[config.mk]
export PLATFORM = ihp-sg13g2
export DESIGN_NAME = data_mem_arbiter
export DESIGN_NICKNAME = d
export VERILOG_FILES = /design/src/rtl/data_mem_arbiter.sv
export SDC_FILE = /design/constraint.sdc
export NUM_CORES = 1
export LEC_CHECK = 0
export BUFFER_PORTS_ARGS = -buffer_cell sg13g2_buf_4
export CORE_ASPECT_RATIO = 0.7
export CORE_MARGIN = 20
export CORE_UTILIZATION = 45
export CTS_CLUSTER_DIAMETER = 100
export CTS_CLUSTER_SIZE = 8
export DETAILED_ROUTE_END_ITERATION = 12
export PLACE_DENSITY_LB_ADDON = 0.05
export SYNTH_ARGS = -nofsm -noshare
export SYNTH_HDL_FRONTEND = slang
export SYNTH_SLANG_ARGS = --single-unit
[constraint.sdc]
create_clock -name clk -period 1.7 [get_ports clk]
set_clock_uncertainty 0.05 [all_clocks]
set_input_delay 0.51 -clock clk [delete_from_list [all_inputs] [get_ports clk]]
set_output_delay 0.51 -clock clk [all_outputs]
set_load 0.02 [all_outputs]
[src/rtl/data_mem_arbiter.sv]
// Data memory arbiter: fixed-priority CPU port, starvation-protected EXT port.
// Define ARB_STATS_EN to add the stall_cycles / ext_grants counters.
module data_mem_arbiter #(
    parameter int MEM_LAT    = 1,
    parameter int STARVE_MAX = 4
) (
    input  logic        clk,
    input  logic        rst,
    input  logic        cpu_req,
    input  logic        cpu_we,
    input  logic [31:0] cpu_addr,
    input  logic [31:0] cpu_wdata,
    output logic [31:0] cpu_rdata,
    output logic        cpu_stall,
    input  logic        ext_req,
    input  logic        ext_we,
    input  logic [31:0] ext_addr,
    input  logic [31:0] ext_wdata,
    output logic        ext_gnt,
    output logic        ext_valid,
    output logic [31:0] ext_rdata,
    output logic        mem_we,
    output logic [31:0] mem_addr,
    output logic [31:0] mem_wdata,
`ifdef ARB_STATS_EN
    input  logic [31:0] mem_rdata,
    output logic [31:0] stall_cycles,
    output logic [15:0] ext_grants
`else
    input  logic [31:0] mem_rdata
`endif
);

    typedef enum logic {IDLE, RD_WAIT} state_t;

    state_t      state;
    logic        owner_ext;
    logic [2:0]  lat_cnt;
    logic [7:0]  starve_cnt;
    logic [31:0] addr_q;
    logic [31:0] cpu_hold;
    logic [31:0] ext_hold;

    logic is_idle;
    logic force_ext;
    logic cpu_iss;
    logic ext_iss;
    logic dlv;
    logic cpu_dlv;
    logic ext_dlv;

    assign is_idle   = (state == IDLE);
    assign force_ext = ext_req && (starve_cnt == 8'(STARVE_MAX));
    assign cpu_iss   = is_idle && cpu_req && !force_ext;
    assign ext_iss   = is_idle && ext_req && !cpu_iss;
    assign dlv       = (state == RD_WAIT) && (lat_cnt == 3'(MEM_LAT));
    assign cpu_dlv   = dlv && !owner_ext;
    assign ext_dlv   = dlv && owner_ext;

    // Everything is forced low while reset is held.
    always_comb begin
        cpu_rdata = '0;
        ext_rdata = '0;
        cpu_stall = 1'b0;
        ext_gnt   = 1'b0;
        ext_valid = 1'b0;
        mem_we    = 1'b0;
        mem_addr  = '0;
        mem_wdata = '0;
        if (!rst) begin
            cpu_rdata = cpu_dlv ? mem_rdata : cpu_hold;
            ext_rdata = ext_dlv ? mem_rdata : ext_hold;
            cpu_stall = cpu_req && !(cpu_iss && cpu_we) && !cpu_dlv;
            ext_gnt   = ext_iss;
            ext_valid = ext_dlv;
            if (cpu_iss) begin
                mem_we    = cpu_we;
                mem_addr  = cpu_addr;
                mem_wdata = cpu_wdata;
            end else if (ext_iss) begin
                mem_we    = ext_we;
                mem_addr  = ext_addr;
                mem_wdata = ext_wdata;
            end else if (state == RD_WAIT) begin
                mem_addr  = addr_q;
            end
        end
    end

    // EXT may change its address after the grant, so the read address is latched.
    always_ff @(posedge clk) begin
        if (rst) begin
            state      <= IDLE;
            owner_ext  <= 1'b0;
            lat_cnt    <= '0;
            starve_cnt <= '0;
            addr_q     <= '0;
            cpu_hold   <= '0;
            ext_hold   <= '0;
        end else begin
            unique case (state)
                IDLE: begin
                    if (cpu_iss && !cpu_we) begin
                        state     <= RD_WAIT;
                        owner_ext <= 1'b0;
                        lat_cnt   <= 3'd1;
                        addr_q    <= cpu_addr;
                    end else if (ext_iss && !ext_we) begin
                        state     <= RD_WAIT;
                        owner_ext <= 1'b1;
                        lat_cnt   <= 3'd1;
                        addr_q    <= ext_addr;
                    end
                end
                RD_WAIT: begin
                    if (dlv) begin
                        state   <= IDLE;
                        lat_cnt <= '0;
                        if (owner_ext) ext_hold <= mem_rdata;
                        else           cpu_hold <= mem_rdata;
                    end else begin
                        lat_cnt <= lat_cnt + 3'd1;
                    end
                end
                default: state <= IDLE;
            endcase

            if (!ext_req || ext_iss)
                starve_cnt <= '0;
            else if (starve_cnt != 8'(STARVE_MAX))
                starve_cnt <= starve_cnt + 8'd1;
        end
    end

`ifdef ARB_STATS_EN
    always_ff @(posedge clk) begin
        if (rst) begin
            stall_cycles <= '0;
            ext_grants   <= '0;
        end else begin
            if (cpu_stall) stall_cycles <= stall_cycles + 32'd1;
            if (ext_gnt)   ext_grants   <= ext_grants + 16'd1;
        end
    end
`endif

endmodule

# After elaboration in Yosys (flattened, before gate mapping)
# Cells that the tools add are included.
[totals]
reg_bits = 109
latchBits = 0
ramBits = 0
rom_bits = 0
n_memories = 0
[op_classes]
addsub = 2
n_mul = 0
div_mod_pow = 0
order_cmp = 0
n_eq_ne = 4
shifts = 0
mux = 29
bitwise_logic = 2
n_reduce_logical = 27
[op_table]
columns = ["cell", "n"]
rows = [
  ["two-way mux 32 bit", 13],
  ["logical AND 1 bit", 13],
  ["two-way mux 1 bit", 11],
  ["two-way mux 3 bit", 3],
  ["adder 8 x 1 -> 8 bit (second input constant)", 1],
  ["equality test 8 x 3 -> 1 bit (second input constant)", 1],
  ["zero test 1 bit", 8],
  ["!= test 8 x 3 -> 1 bit (second input constant)", 1],
  ["one-hot mux 3 bit (2 select lines)", 1],
  ["AND reduction 3 bit", 2],
  ["adder 3 x 1 -> 3 bit (second input constant)", 1],
  ["equality test 3 x 1 -> 1 bit (second input constant)", 1],
  ["!= test 3 x 1 -> 1 bit (second input constant)", 1],
  ["NOT 1 bit", 2],
  ["one-hot mux 1 bit (2 select lines)", 1],
  ["AND reduction 2 bit", 1],
  ["nonzero test 2 bit", 1],
  ["OR reduction 2 bit", 1],
  ["logical OR 1 bit", 1],
]

# Logic depth before layout (Yosys ltp)
# Gate-level depths: netlist (run 1).
[depth]
ltp_word = 10
depth_mapped = 8
depth_no_buf = 5

# Least setup slack after synthesis (run 1)
# OpenSTA, ideal clock, no wires.
[synth_path]
path_kind = "input to output"
startpoint = "input ext_req"
endpoint = "output mem_addr[18]"
arrival_ns = 1.223
required_time_ns = 1.140
setup_slack_ns = -0.083
stages = 7
n_path_buf = 2
cell_sequence = "inv_1 > nor4_2 > nor2_1 > buf_2 > buf_2 > a22oi_1 > a21oi_1"
[synth_between]
elab_chain_cells = 8
[synth_rtl]
columns = ["element", "line", "source"]
rows = [
  ["start: declaration", "15", "input logic ext_req,"],
  ["logical AND 1 bit", "53", "assign force_ext = ext_req && (starve_cnt == 8'(STARVE_MAX));"],
  ["zero test 1 bit", "54", "assign cpu_iss = is_idle && cpu_req && !force_ext;"],
  ["logical AND 1 bit", "54", ""],
  ["zero test 1 bit", "55", "assign ext_iss = is_idle && ext_req && !cpu_iss;"],
  ["logical AND 1 bit", "55", ""],
  ["two-way mux 32 bit", "80", "end else if (ext_iss) begin"],
  ["two-way mux 32 bit (*)", "76", "if (cpu_iss) begin"],
  ["two-way mux 32 bit (*)", "70", "if (!rst) begin"],
  ["end: declaration", "23", "output logic [31:0] mem_addr,"],
]
# Mark *: on every way between the ends. The rest lies on a longest branch, timed or not.

# Worst setup path in the final report (run 1)
[layout_path]
startpoint = "register starve_cnt[6]"
endpoint = "output mem_wdata[13]"
[layout_between]
elab_chain_cells = 9
[layout_rtl]
columns = ["element", "line", "source"]
rows = [
  ["start: declaration", "39", "logic [7:0] starve_cnt;"],
  ["start signal: assignment", "131", "starve_cnt <= starve_cnt + 8'd1;"],
  ["equality test 8 x 3 -> 1 bit (*)", "53", ""],
  ["logical AND 1 bit (*)", "53", ""],
  ["zero test 1 bit (*)", "54", ""],
  ["logical AND 1 bit (*)", "54", ""],
  ["zero test 1 bit", "55", ""],
  ["logical AND 1 bit", "55", ""],
  ["two-way mux 32 bit", "80", ""],
  ["two-way mux 32 bit (*)", "76", ""],
  ["two-way mux 32 bit (*)", "70", ""],
  ["end: declaration", "24", "output logic [31:0] mem_wdata,"],
]
# Marks and branches as above.

==> results of run 1 <==
[path summary, 6_finish.rpt]
path,start,endpoint
min,addr_q[12],addr_q[12]
max,starve_cnt[6],mem_wdata[13]
min reg2reg,addr_q[12],addr_q[12]
max reg2reg,lat_cnt[1],cpu_hold[18]
[kinds of logic (layout without fill, tap and decap cells)]
| family | after synthesis | after routing | share of synthesized area (%) |
|---|---|---|---|
| AND/OR/NAND/NOR | 305 | 305 | 20.4 |
| AO/OA/AOI/OAI | 282 | 282 | 24.9 |
| flip-flops | 109 | 109 | 45.4 |
| other | 1 | 109 | 0.0618 |
| buffers and inverters | 108 | 660 | 8.23 |
| XOR/XNOR | 8 | 8 | 0.988 |
[repair_timing]
action / CTS / global route
hold buffers: 0 / 0
pin swaps: 156 / 106
gates resized for setup: 321 / 54
endpoints found under the setup margin: 132 / 137
setup buffers: 118 / 53
[power breakdown]
part / switching, mW / internal, mW
combinational: 0.603 / 0.737
clock: 0.792 / 1.41
sequential: 0.0315 / 3.59
total: 1.43 / 5.74
[Yosys cell counts]
| master | count | share of area (%) |
|---|---|---|
| buf_8 | 9 | 1.8 |
| or4_1 | 1 | 0.12 |
| inv_1 | 35 | 1.6 |
| nor2_1 | 14 | 0.86 |
| nand2b_1 | 6 | 0.46 |
| buf_4 | 8 | 0.99 |
| dfrbpq_1 | 109 | 45 |
| a21oi_2 | 1 | 0.12 |
| nor4_1 | 3 | 0.28 |
| o21ai_1 | 2 | 0.15 |
| xnor2_1 | 4 | 0.49 |
| and2_1 | 36 | 2.8 |
| tiehi | 1 | 0.062 |
| nor4_2 | 1 | 0.19 |
| xor2_1 | 4 | 0.49 |
| or2_1 | 3 | 0.23 |
| a22oi_1 | 32 | 3.0 |
| nand3b_1 | 1 | 0.11 |
| or3_2 | 1 | 0.12 |
| a21o_1 | 35 | 3.8 |
| nor2b_2 | 1 | 0.11 |
| buf_1 | 33 | 2.0 |
| nand3_1 | 3 | 0.23 |
| nor2b_1 | 16 | 1.2 |
| and4_1 | 1 | 0.12 |
| buf_2 | 23 | 1.8 |
| nor3_1 | 5 | 0.39 |
| a221oi_1 | 32 | 4.0 |
| nand2_1 | 213 | 13 |
| a21oi_1 | 180 | 14 |
[critical path, cell delays in order (launching register included)]
cell and delay, ns:
dfrbpq_2 0.19, or4_1 0.22, or3_2 0.20, a21oi_2 0.09
buf_1 0.09, nor2b_2 0.11, buf_8 0.12, buf_8 0.09
a21o_1 0.14, buf_8 0.10
[state kept, by name, indices dropped and copies added, names as in the netlist]
signal      count
addr_q         32
cpu_hold       32
ext_hold       32
lat_cnt         3
owner_ext       1
starve_cnt      8
state           1
[per-layer routing]
layer | share of wire [%] | vias to the layer above | wire (um)
Metal3 | 40 | 430 | 19100
Metal2 | 53 | 4186 | 25100
Metal4 | 6.9 | 8 | 3310
Metal1 | - | 4082 | -
Metal5 | 0.42 | - | 202
[layout make-up]
type | count | area [um2] | share of cell area [%]
Sequential cell | 109 | 5340 | 23.5
Clock inverter | 3 | 16.3 | 0.0719
Tie cell | 109 | 791 | 3.48
Multi-Input combinational cell | 595 | 6290 | 27.7
Inverter | 35 | 191 | 0.839
Clock buffer | 17 | 749 | 3.30
Timing Repair Buffer | 605 | 9340 | 41.1
==> results.json, run 1 <==
{
  "outcome": "finished with violations",
  "violations": "fanout limit, setup timing",
  "routed_wl_um": 47800,
  "r2r_slack_ns": 0.08,
  "final_area_um2": 22700,
  "synth-seq-cells": 109,
  "r2r_cells": 16,
  "maxCapViolCount": 0,
  "die_w_um": 233,
  "htree_levels": 4,
  "finalCritPeriodShare_pct": 130,
  "post-route-worst-setup-slack_ns": -0.515,
  "final_antenna_net_count": 0,
  "cts_buffer_depth": 2,
  "cts_tree": "built",
  "cp.required_ns": 1.14,
  "via_per_inst": 5.91,
  "drt-wirelength-per-cell_um": 32.4,
  "yosysSeqAreaShare_pct": 45.4,
  "crit_path_start_kind": "register",
  "syn_inst": 813,
  "io_buffers": 297,
  "cp_max_fo": 7,
  "worstHoldPathType": "register to register",
  "nNetsFinal": 1638,
  "num_rows": 35,
  "cts.sinks": 109,
  "core_area_um2": 25500,
  "via_count": 8706,
  "leakagePower_nw": 488,
  "numCtsBuffers": 17,
  "fmax_mhz": 452,
  "netlist-cell-type-count": 30,
  "area_delta_synth_final_pct": 93.4,
  "clockRootBuffer": "buf_8",
  "cp.arrival_ns": 1.65,
  "io_pins": 298,
  "gr-usage-metal2_pct": 36.7,
  "clkTransAtPathRegs_ns": 0.03,
  "finalPower_mw": 7.17,
  "synth_area_per_cell_um2": 14.5,
  "die_y_um": 175,
  "final_cell_mix": "buf_4, buf_1, buf_8, nand2_1, tiehi",
  "rsz0062_at_grt": "yes",
  "drv_fanout": 1,
  "drt_iter0_drc": 515,
  "placed_area_um2": 18200,
  "grt.busiest_layer": "Metal2",
  "grt_max_degree": 17,
  "drive_above_1_share_pct": 42.6,
  "finalCoreUtilization_pct": 89.0,
  "tapCellCount": 0,
  "grt_overflow": 0,
  "finalCriticalPeriod_ns": 2.21,
  "hpwl_um": 30500,
  "drt-pass1-iter-count": 5,
  "n_fill_cell": 726,
  "min_delay_path_depth": 2,
  "grt_pass1_wl_um": 65900,
  "place_congestion": 0.627,
  "drc": 0,
  "use_metal3_pct": 20.9,
  "antenna_cells": 0,
  "worstSkewPairLatency_ns": 0.30,
  "grt_antenna_before_repair": 0,
  "power.density_nw_per_um2": 315,
  "finalHoldViolCount": 0,
  "fin_cells": 1473,
  "relSlewSlack_pct": 88.4,
  "grt_usage_pct": 14.2,
  "vdd_drop_max_mv": 8.80,
  "floorplan.initialDensity_pct": 46.0,
  "final_common_cell": "buf_4",
  "netlist_area_um2": 11800,
  "die_area_um2": 40800,
  "placedCellCount": 1319,
  "setup_viol": 132,
  "worst-setup-path-type": "register to output port",
  "maxSlewViolCount": 0,
  "end_kind": "output port",
  "setup_tns_ns": -46.76,
  "grt_util_metal4_pct": 0.699,
  "place_ws_ns": -0.246,
  "grt_pass1_vias": 8568,
  "yosys_warnings": 1,
  "tightest_slew_ns": 0.290,
  "hold-worst-slack_ns": 0.250
}
No activity file was read; power rests on OpenSTA's default activity.
==> inputs of run 2 (changes only) <==
==> constraint.sdc (replaced) <==
create_clock -name clk -period 1.7 [get_ports clk]
set_clock_uncertainty 0.05 [all_clocks]
set_input_delay 0 -clock clk [delete_from_list [all_inputs] [get_ports clk]]
set_output_delay 0 -clock clk [all_outputs]
set_load 0.02 [all_outputs]
==> run 2 against run 1 <==
Against the previous run:
- the flow finishes with violations (fanout limit)
- sequential cell count did not move
- critical path type unchanged
- sequential share of layout area grew 3.8 points
- sequential power about the same
- via count decreased by 13%
- largest power group unchanged
- clock power decreased by 2%
==> results.json, run 2 (synthesis results as in run 1) <==
{
  "outcome": "finished with violations",
  "violations": "fanout limit",
  "via_count": 7587,
  "grt_pass1_vias": 7758,
  "drv_fanout": 1,
  "hpwl_um": 29400,
  "antenna_cells": 0,
  "max_stage_delay_ns": 0.22,
  "clockRootBuffer": "buf_8",
  "area_delta_synth_final_pct": 66.6,
  "die_y_um": 175,
  "finalCoreUtilization_pct": 76.7,
  "drc": 0,
  "cp_max_fo": 7,
  "grt.busiest_layer": "Metal2",
  "clkTransAtPathRegs_ns": 0.03,
  "leakagePower_nw": 557,
  "num_rows": 35,
  "fmax_mhz": 593,
  "core_area_um2": 25500,
  "die_w_um": 233,
  "cp_slowest_cell": "or4_1",
  "finalHoldViolCount": 0,
  "htree_levels": 4,
  "finalCriticalPeriod_ns": 1.69,
  "floorplan.initialDensity_pct": 46.0,
  "cts_buffer_depth": 2,
  "timing.rr.start": "starve_cnt[5]",
  "r2r_cells": 10,
  "setup_viol": 0,
  "r2r_slack_ns": 0.07,
  "power.density_nw_per_um2": 351,
  "vdd_drop_max_mv": 13.3,
  "endpoint": "mem_wdata[14]",
  "crit_chain": "or4_1, or3_2, a21oi_2, nor2b_2, buf_2, buf_8, a21o_1, buf_4",
  "tapCellCount": 0,
  "cts.sinks": 109,
  "worst-setup-path-type": "register to output port",
  "maxSlewViolCount": 0,
  "place_congestion": 0.647,
  "setup.worst_path.start": "starve_cnt[5]",
  "rsz0062_at_grt": "yes",
  "grt_pass1_wl_um": 56100,
  "grt_antenna_before_repair": 0,
  "cp.arrival_ns": 1.64,
  "end_kind": "output port",
  "r2r_end": "lat_cnt[1]",
  "via_per_inst": 5.46,
  "io_buffers": 297,
  "worstSkewPairLatency_ns": 0.30,
  "cp.required_ns": 1.65,
  "reg_top3": "addr_q: 32 flops, cpu_hold: 32 flops, ext_hold: 32 flops",
  "final_cell_mix": "buf_4, nand2_1, a21oi_1, tiehi, dfrbpq_1",
  "final_antenna_net_count": 0,
  "die_area_um2": 40800,
  "grt_overflow": 0,
  "routed_wl_um": 37300,
  "drive_above_1_share_pct": 26.1,
  "place_ws_ns": 0.180,
  "tightest_slew_ns": 0.331,
  "finalCritPeriodShare_pct": 99.2,
  "setup_tns_ns": 0,
  "relSlewSlack_pct": 86.8,
  "grt_max_degree": 17,
  "numCtsBuffers": 17,
  "drt-wirelength-per-cell_um": 26.9,
  "grt_util_metal4_pct": 0.215,
  "gr-usage-metal2_pct": 30.6,
  "io_pins": 298,
  "drt_iter0_drc": 458,
  "maxCapViolCount": 0,
  "post-route-worst-setup-slack_ns": 0.0139,
  "use_metal3_pct": 18.2,
  "worstHoldPathType": "primary input to register",
  "crit_path_start_kind": "register",
  "final_common_cell": "buf_4",
  "grt_usage_pct": 11.9,
  "drt-pass1-iter-count": 5,
  "nNetsFinal": 1554,
  "cts_tree": "built"
}
==> run 2: cell types whose count changed in the layout (fill, tap and decap cells not counted), moves of 97 or more <==
| cell | before | now |
|---|---|---|
| nand2_1 | 113 | 212 |
| nand2_2 | 100 | 1 |
| buf_8 | 152 | 9 |
| dlygate4sd3_1 | 0 | 97 |
| buf_1 | 190 | 93 |
| buf_4 | 202 | 300 |
==> run 2: how the worst min path moves through the flow <==
| stage | from | slack, ns | cells after the start | end |
|---|---|---|---|---|
| floorplan | cpu_req | 0.05 | 2 | cpu_stall |
| global placement | cpu_addr[11] | 0.14 | 3 | addr_q[11] |
| detailed placement | cpu_addr[11] | 0.14 | 3 | addr_q[11] |
| CTS | cpu_we | 0.02 | 5 | addr_q[5] |
| global route | cpu_req | 0.05 | 4 | starve_cnt[0] |
| finish | cpu_we | 0.03 | 5 | addr_q[5] |
==> run 2: final cells by class <==
class,instances,area (um2)
timing repair buffer,521,7010
fill,1109,5950
multi-input combinational,595,5470
sequential,109,5340
tie,109,791
clock buffer,17,749
inverter,35,191
clock inverter,3,16.3
==> run 2: worst max-delay path, delay by kind of cell (launching register included) <==
kind | cells | cell delay (ns)
and+or+nand+nor | 3 | 0.61
DFF | 1 | 0.21
buffers and inverters | 3 | 0.34
AOI/OAI and AO/OA | 2 | 0.18
==> run 2: power breakdown <==
group	total, mW	internal (mW)	switching (mW)
clock	2.16	1.41	0.749
sequential	3.62	3.59	0.0302
combinational	1.08	0.589	0.496
==> run 2: routing by layer <==
layer / up-vias / routed length (um)
Metal1: 3901 / -
Metal2: 3477 / 20400
Metal3: 207 / 15900
Metal4: 2 / 1060
Metal5: - / 5
==> run 2: repair_timing <==
item | in CTS | in global routing
hold buffers | 97 | 0
pin swaps | 2 | 8
gates cloned | 0 | 0
gates resized for setup | 13 | 35
setup endpoints to repair | 110 | 91
setup buffers | 6 | 10
endpoints found under the hold margin | 98 | 0
==> run 2: stage by stage <==
stage	cell area (um2)	hold slack [ns]	total power [mW]	cells
2_1_floorplan	12500	0.0513	4.06	921
3_3_place_gp	16900	0.135	4.53	1257
3_5_place_dp	16900	0.138	4.55	1257
4_1_cts	19400	0.0167	6.87	1380
5_1_grt	19600	0.0472	7.07	1389
6_report	19600	0.0348	6.87	1389
